**src/rtl/bram_client_port.sv**
```systemverilog
// Requester-side adapter for one port of a write-first block RAM.
// Issues read/write requests straight onto the RAM port, follows the fixed
// read latency with a valid shift register, and queues read data in a
// credit-protected response FIFO so that RAM output is never lost.
module bram_client_port #(
  parameter int PIPELINED  = 0,
  parameter int ADDR_WIDTH = 1,
  parameter int DATA_WIDTH = 1,
  parameter int RESP_DEPTH = 4
) (
  input  logic                  CLK,
  input  logic                  RST,
  input  logic                  req_valid,
  output logic                  req_ready,
  input  logic                  req_write,
  input  logic [ADDR_WIDTH-1:0] req_addr,
  input  logic [DATA_WIDTH-1:0] req_data,
  output logic                  resp_valid,
  input  logic                  resp_ready,
  output logic [DATA_WIDTH-1:0] resp_data,
  output logic                  bram_en,
  output logic                  bram_we,
  output logic [ADDR_WIDTH-1:0] bram_addr,
  output logic [DATA_WIDTH-1:0] bram_di,
  input  logic [DATA_WIDTH-1:0] bram_do
);

  localparam int LAT = (PIPELINED != 0) ? 2 : 1;
  localparam int CW  = $clog2(RESP_DEPTH + 1);
  localparam int PW  = (RESP_DEPTH > 1) ? $clog2(RESP_DEPTH) : 1;
  localparam logic [CW-1:0] DEPTH_C  = CW'(RESP_DEPTH);
  localparam logic [PW-1:0] LAST_PTR = PW'(RESP_DEPTH - 1);

  // The buffer must absorb every read already launched into the RAM pipe.
  generate
    if (RESP_DEPTH < LAT + 1) begin : g_depth_check
      $error("bram_client_port: RESP_DEPTH must be at least read latency + 1");
    end
  endgenerate

  logic [CW-1:0]         credit_reg, credit_next;
  logic [CW-1:0]         occ_reg, occ_next;
  logic [PW-1:0]         wr_ptr_reg, wr_ptr_next;
  logic [PW-1:0]         rd_ptr_reg, rd_ptr_next;
  logic [LAT-1:0]        inflight_reg, inflight_next;
  logic [DATA_WIDTH-1:0] fifo_mem [RESP_DEPTH];
  logic [DATA_WIDTH-1:0] resp_data_reg;
  logic                  accept, rd_accept, push, pop, head_from_push;

  function automatic logic [PW-1:0] ptr_inc(input logic [PW-1:0] p);
    return (p == LAST_PTR) ? '0 : p + PW'(1);
  endfunction

  // Ready comes only from the registered credit count, never from resp_ready.
  assign req_ready  = (credit_reg != '0) & ~RST;
  assign accept     = req_valid & req_ready;
  assign rd_accept  = accept & ~req_write;

  assign bram_en    = accept;
  assign bram_we    = accept & req_write;
  assign bram_addr  = req_addr;
  assign bram_di    = req_data;

  assign resp_valid = (occ_reg != '0) & ~RST;
  assign resp_data  = resp_data_reg;
  assign pop        = resp_valid & resp_ready;
  assign push       = inflight_reg[LAT-1];

  // Latency tracker: stage 0 takes the new read, later stages shift along.
  assign inflight_next[0] = rd_accept;
  generate
    for (genvar gi = 1; gi < LAT; gi++) begin : g_stage
      assign inflight_next[gi] = inflight_reg[gi-1];
    end
  endgenerate

  // Next-state for credits, occupancy and pointers.
  always_comb begin
    credit_next = credit_reg;
    occ_next    = occ_reg;
    if (rd_accept && !pop) credit_next = credit_reg - CW'(1);
    else if (pop && !rd_accept) credit_next = credit_reg + CW'(1);
    if (push && !pop) occ_next = occ_reg + CW'(1);
    else if (pop && !push) occ_next = occ_reg - CW'(1);
    wr_ptr_next    = push ? ptr_inc(wr_ptr_reg) : wr_ptr_reg;
    rd_ptr_next    = pop ? ptr_inc(rd_ptr_reg) : rd_ptr_reg;
    // Pushed word becomes the head when the FIFO is (or is about to be) empty.
    head_from_push = push && ((occ_reg == '0) || ((occ_reg == CW'(1)) && pop));
  end

  // Control state; reset discards in-flight reads and buffered responses.
  always_ff @(posedge CLK) begin
    if (RST) begin
      credit_reg   <= DEPTH_C;
      occ_reg      <= '0;
      wr_ptr_reg   <= '0;
      rd_ptr_reg   <= '0;
      inflight_reg <= '0;
    end else begin
      credit_reg   <= credit_next;
      occ_reg      <= occ_next;
      wr_ptr_reg   <= wr_ptr_next;
      rd_ptr_reg   <= rd_ptr_next;
      inflight_reg <= inflight_next;
    end
  end

  // Buffer storage with registered head read, forwarding a push into an empty head.
  always_ff @(posedge CLK) begin
    if (push) fifo_mem[wr_ptr_reg] <= bram_do;
    resp_data_reg <= head_from_push ? bram_do : fifo_mem[rd_ptr_next];
  end

endmodule

```
**config.mk**
```make
export PLATFORM = ihp-sg13g2
export DESIGN_NAME = bram_client_port
export DESIGN_NICKNAME = d
export VERILOG_FILES = /design/src/rtl/bram_client_port.sv
export SDC_FILE = /design/constraint.sdc
export NUM_CORES = 1
export LEC_CHECK = 0
export ABC_AREA = 1
export BUFFER_PORTS_ARGS = -buffer_cell sg13g2_buf_2
export CAP_MARGIN = 40
export CELL_PAD_IN_SITES_DETAIL_PLACEMENT = 0
export CELL_PAD_IN_SITES_GLOBAL_PLACEMENT = 1
export CORE_UTILIZATION = 39
export DETAILED_ROUTE_END_ITERATION = 10
export PLACE_DENSITY_LB_ADDON = 0.1
export RECOVER_POWER = 25
export SYNTH_ARGS = -nofsm -noshare
export SYNTH_HDL_FRONTEND = slang
export SYNTH_SLANG_ARGS = --single-unit
```
**constraint.sdc**
```tcl
create_clock -name CLK -period 1 [get_ports CLK]
set_clock_uncertainty 0.1 [all_clocks]
set_input_delay 0.1 -clock CLK [delete_from_list [all_inputs] [get_ports CLK]]
set_output_delay 0.1 -clock CLK [all_outputs]
set_load 0.02 [all_outputs]
```
* Word-level counts from Yosys, hierarchy flattened *
Memory sizes are Yosys's and may differ from the RTL's.
Cells that the tools add are included.

cells by class
  div/mod/pow operators = 0
  add/subtract/negate cells = 6
  shifts and indexed selects = 0
  multiplexer cells = 10
  $lt $le $gt $ge = 0
  bitwise logic cells = 8
  $mul = 0
  reduce and logical (&&, ||, !) cells = 15
  equal/unequal tests = 3

operators with widths
  kind                 number
  $mux 3               4
  $add 3x1->3 const B  2
  $and 1x1->1          6
  $logic_and 1x1->1    6
  $mux 2               3
  $reduce_bool 3->1    2
  $sub 3x1->3 const B  2
  $add 2x1->2 const B  2
  $eq 2x2->1 const B   2
  $reduce_bool 2->1    2
  $eq 3x1->1 const B   1
  $logic_not 1->1      3
  $logic_not 3->1      1
  $mux 1               3
  $not 1->1            2
  $logic_or 1x1->1     1

word-level totals
  RAM bits = 4
  latch bits = 0
  output and inout bits = 7
  bits in registers = 12
  word-level logic and storage cells = 49
  ROM bits = 0
  memories = 1

memory list
  name      words  width  read ports  clocked after memory_dff  write ports  RTL line  source
  fifo_mem  4      1      1           0                         1            46        logic [DATA_WIDTH-1:0] fifo_mem [RESP_DEPTH];

* Longest topological paths before layout *
  depth after elaboration = 8
  gate-level depth with buffers = 10
  depth with buffers taken out = 9

* Least setup slack after synthesis *
Ideal clock, no wire load.

  path kind = register to register
  start point = reg credit_reg[0]
  end point = reg credit_reg[0]
  stages on the path, launching flop included = 9
  arrival time = 0.830 ns
  setup time = 0.121 ns
  path buffers = 0
  clock period less this slack = 1.051 ns
  path slack = -0.051 ns
  data required time = 0.779 ns
  path through = dfrbpq_1 > nor2_1 > a21oi_2 > nand2_2 > nor2_2 > nand2_1 > nor2b_1 > xor2_1 > nor2_1

between the ends
  word-level cells in the longest chain between the ends = 7

ends and longest elaborated chain
  what                         RTL line  source
  start: declaration           41        logic [CW-1:0] credit_reg, credit_next;
  start signal: assignment     100       credit_reg <= credit_next;
  $reduce_bool 3->1 (*)        55        assign req_ready = (credit_reg != '0) & ~RST;
  $and 1x1->1 (*)              55
  via req_ready                14        output logic req_ready,
  $and 1x1->1 (*)              56        assign accept = req_valid & req_ready;
  $and 1x1->1 (*)              57        assign rd_accept = accept & ~req_write;
  $logic_not 1->1              82        else if (pop && !rd_accept) credit_next = credit_reg + CW'(1);
  $logic_and 1x1->1            82
  $reduce_bool 2->1 (no line)  --

Mark *: on every way through the listed nets, which the timed path passes. The rest lies on a longest branch. The select of a mux whose other input is x is not followed.
A chain may end at the register's enable or synchronous reset.

* Worst setup path after layout *
  start point = reg occ_reg[0]
  end point = reg resp_data_reg, in the netlist resp_data

between the ends
  word-level cells in the longest chain between the ends = 7

ends and longest elaborated chain
  what                                                 RTL line  source
  start: declaration                                   42        logic [CW-1:0] occ_reg, occ_next;
  start signal: assignment                             101       occ_reg <= occ_next;
  branches (longest 6 deep; another with $mem_v2 4x1)  --
  $mux 1 (*)                                           111       resp_data_reg <= head_from_push ? bram_do : fifo_mem[rd_ptr_next];
  end signal: assignment                               111
  end: declaration                                     47        logic [DATA_WIDTH-1:0] resp_data_reg;

Every way passes the cells marked *.

==> metrics.md <==
| Metric | Value |
|---|---|
| R2r startpoint | `occ_reg[0]` |
| Worst-Skew Late Latency | `190 ps` |
| CP top delay family | `simple AND/OR/NAND/NOR gates` |
| Max Slew Vio Count | `0` |
| Psw | `0.3066 mW` |
| Yosys top cell area share | `48.48%` |
| Clk root buf | `buf_2` |
| Core ar. | `3861 um^2` |
| Failing checks | `negative setup slack` |
| CP max FO | `7` |
| CP max stage delay | `200 ps` |
| Simple-gate share of the synthesized area | `28.62%` |
| VDD IR-drop max | `5.122 mV` |
| Outcome | `finished, violations left` |
| CP cell instances | `nor2_2, nand2_2, buf_1, nand3_1, buf_4, nand2_2, nand2_2, nand2_1, nand3_1, nand3_1, nand2_1` |
| Wire length per cell | `15.72 um` |
| Wire length on Metal4 | `108 um` |
| Clock power share | `19.2%` |
| Worst path bufs/invs | `2` |
| CTS tree | `built` |
| Post-route insts no fill | `168` |
| Detailed Place HPWL | `1932 um` |
| Synth Flop Type | `dfrbpq_1` |
| Crit. End Element | `flop` |
| Yosys Warn Count | `1` |
| Hold slack | `86.91 ps` |
| Fillers | `221` |
| Die ar. | `9877 um^2` |
| Main combinational cell family by area after synthesis | `simple AND/OR/NAND/NOR gates` |
| GP Congestion | `0.4510` |
| Logic pwr share | `16.5%` |
| Area leader, netlist | `dfrbpq_1` |
| Gr usage total | `4.183%` |
| Vias in the first global route | `771` |
| TritonRoute pass-1 iters | `4` |
| Yosys cell types | `22` |
| DR vias/cell | `4.774` |
| Detailed-route wire length | `2641 um` |
| Synth top cells by count | `nand2_1, dfrbpq_1, inv_1, nand3_1, nor2_1` |
| DRC Markers | `0` |
| Synthesized flop and latch total | `16` |
| Die width | `99.39 um` |
| LEAKAGE | `119.0 nW` |
| Largest net degree at the start of global routing | `8` |
| Mapped Area | `1617 um^2` |
| Final setup viols | `8` |
| Power per cell area | `690.4 nW/um^2` |
| Mux share of post-synthesis cell area | `0%` |
| IO Count | `15` |
| Dpl cells | `153` |
| Maximum clock frequency | `907.2 MHz` |
| Mapped Cells | `110` |
| Post-synthesis xor/xnor area fraction | `3.591%` |
| Die height | `99.39 um` |
| Share of layout cells above drive strength 1 | `28.57%` |
| Hold Crit Endpoint | `credit_reg[1]` |
| Via count | `802` |
| Slew @ Worst Pin | `162.8 ps` |
| First DRT Iteration DRCs | `47` |
| Internal power | `1.181 mW` |
| Tapcell Cnt | `0` |
| Worst R2R Setup Slack | `-100 ps` |
| N_diodes | `0` |
| Initial core utilization | `41.87%` |
| Pins over their fanout limit | `0` |
| Cell Rows | `16` |
| Port Buffer Count | `10` |
| Clock sinks | `16` |
| First-pass GRT wire length | `4248 um` |
| Layout Area Growth over Synthesis | `33.33%` |
| Antenna-violating nets left | `0` |
| Count leader, synth | `nand2_1` |
| Antenna violations before repair | `0` |
| Sequential-to-total area share from yosys stat | `48.48%` |
| Required @ worst endpoint | `970 ps` |
| CTS H-tree lvls | `2` |
| Slowest cell on crit path | `dfrbpq_2` |
| Worst Hold Depth | `3` |
| Register share of total power | `64.4%` |
| Startpoint types | `flop` |
| DR WL Metal3 | `1037 um` |
| RSZ-0062 raised after global routing | `yes` |
| Sw Ratio | `20.61%` |
| Final Cycle Share | `110.2%` |
| Min Tclk post-route | `1102 ps` |
| Final core utilization | `55.83%` |
| Top cells by area, synth | `dfrbpq_1, nand2_1, nand3_1, a21oi_1, nor2_1` |
| Total power | `1.488 mW` |
| Syn Area/Cell | `14.70 um^2` |
| Setup CP Type | `flop to flop` |
| Final hold vios | `0` |
| Final #Nets | `175` |
| Grt ovf | `0` |
| Largest register FFs | `4` |
| Hold wc startpoint | `RST` |
| R2r endpoint | `resp_data` |
| Metal2 WL | `1495 um` |
| Max Cap Violations | `0` |
| Worst EP arrival | `1070 ps` |
| Num CTS Buffers | `5` |
| Clk slew on worst S/H paths | `60 ps` |
| Slew headroom | `93.51%` |
| Fin worst setup slack | `-102.3 ps` |
| HP Class | `input pin to flop` |
| Setup TNS | `-571.9 ps` |
| Post-synthesis compound-gate area fraction | `9.315%` |
| Clk buf depth | `2` |
| R2R cell count | `11` |
[placed cells by master, fill, tap and decap left out, types with 2 or more instances in the layout]
master and n:
a21oi_2 4, nand3_1 11, a21oi_1 6, xor2_1 2, buf_2 16, o21ai_1 6
dfrbpq_1 13, nand2_1 17, nor2b_2 3, inv_2 3, nor2b_1 2, xnor2_1 2
inv_1 9, dfrbpq_2 3, nor2_1 5, buf_1 27, nand2_2 7, nor2_2 7
buf_8 2, tiehi 16
[area by class of cell]
type	instances	area [um^2]	area share, %
Tie cell	16	116.1	5.387
Sequential cell	16	789.3	36.62
Inverter	13	88.91	4.125
Clock buffer	8	67.13	3.114
Multi-Input combinational cell	76	742.1	34.43
Timing Repair Buffer	39	352.0	16.33
[metrics by stage]
stage	cell area (um^2)	setup slack, ps
final	2156	-102.3
after global routing	2156	-215.2
after CTS	2101	-84.26
after detailed placement	1925	-75.56
after global placement	1925	-50.45
after floorplan	1740	-35.58
[cells by family (layout without fill, tap and decap cells)]
group	Yosys count	after routing
buffers and inverters	17	60
flip-flops	16	16
AO/OA/AOI/OAI	16	16
XOR/XNOR	4	4
other	1	16
AND/OR/NAND/NOR	56	56
[worst reg2reg max path: stages (launching register included)]
cell,delay [ps]
dfrbpq_2,200
nor2_2,60
nand2_2,50
buf_1,70
nand3_1,40
buf_4,120
nand2_2,70
nand2_2,50
nand2_1,50
nand3_1,50
nand3_1,80
nand2_1,40
[layer usage]
metal | up-vias | share of wire, % | track usage, %
Metal1 | 458 | - | -
Metal2 | 327 | 57 | 10.87
Metal3 | 17 | 39 | 6.066
Metal4 | 0 | 4.1 | 0.4573
Metal5 | - | 0 | 0
[worst max-delay path by stage]
stage          cells past startpoint            end          start  slack, ps
4_1_cts                            9      resp_data     occ_reg[0]        -80
6_report                          11      resp_data     occ_reg[0]       -100
2_1_floorplan                      8  credit_reg[0]  credit_reg[0]        -40
5_1_grt                            9      resp_data     occ_reg[0]       -220
3_3_place_gp                      10      resp_data     occ_reg[1]        -50
3_5_place_dp                      10      resp_data     occ_reg[0]        -80
[repair_timing]
item | 4_1_cts | 5_1_grt
hold buffers | 1 | 0
endpoints found under the setup margin | 8 | 14
endpoints found under the hold margin | 1 | 0
resized for setup | 11 | 11
pin swaps | 5 | 5
setup buffers | 7 | 2
[power groups by stage]
stage | logic (mW) | registers (mW) | clock network [mW]
4_1_cts | 0.223 | 0.958 | 0.292
6_report | 0.245 | 0.958 | 0.285
3_3_place_gp | 0.202 | 0.969 | 0
2_1_floorplan | 0.132 | 0.975 | 0
5_1_grt | 0.273 | 0.961 | 0.328
3_5_place_dp | 0.203 | 0.970 | 0
(Power assumes the default switching activity.)
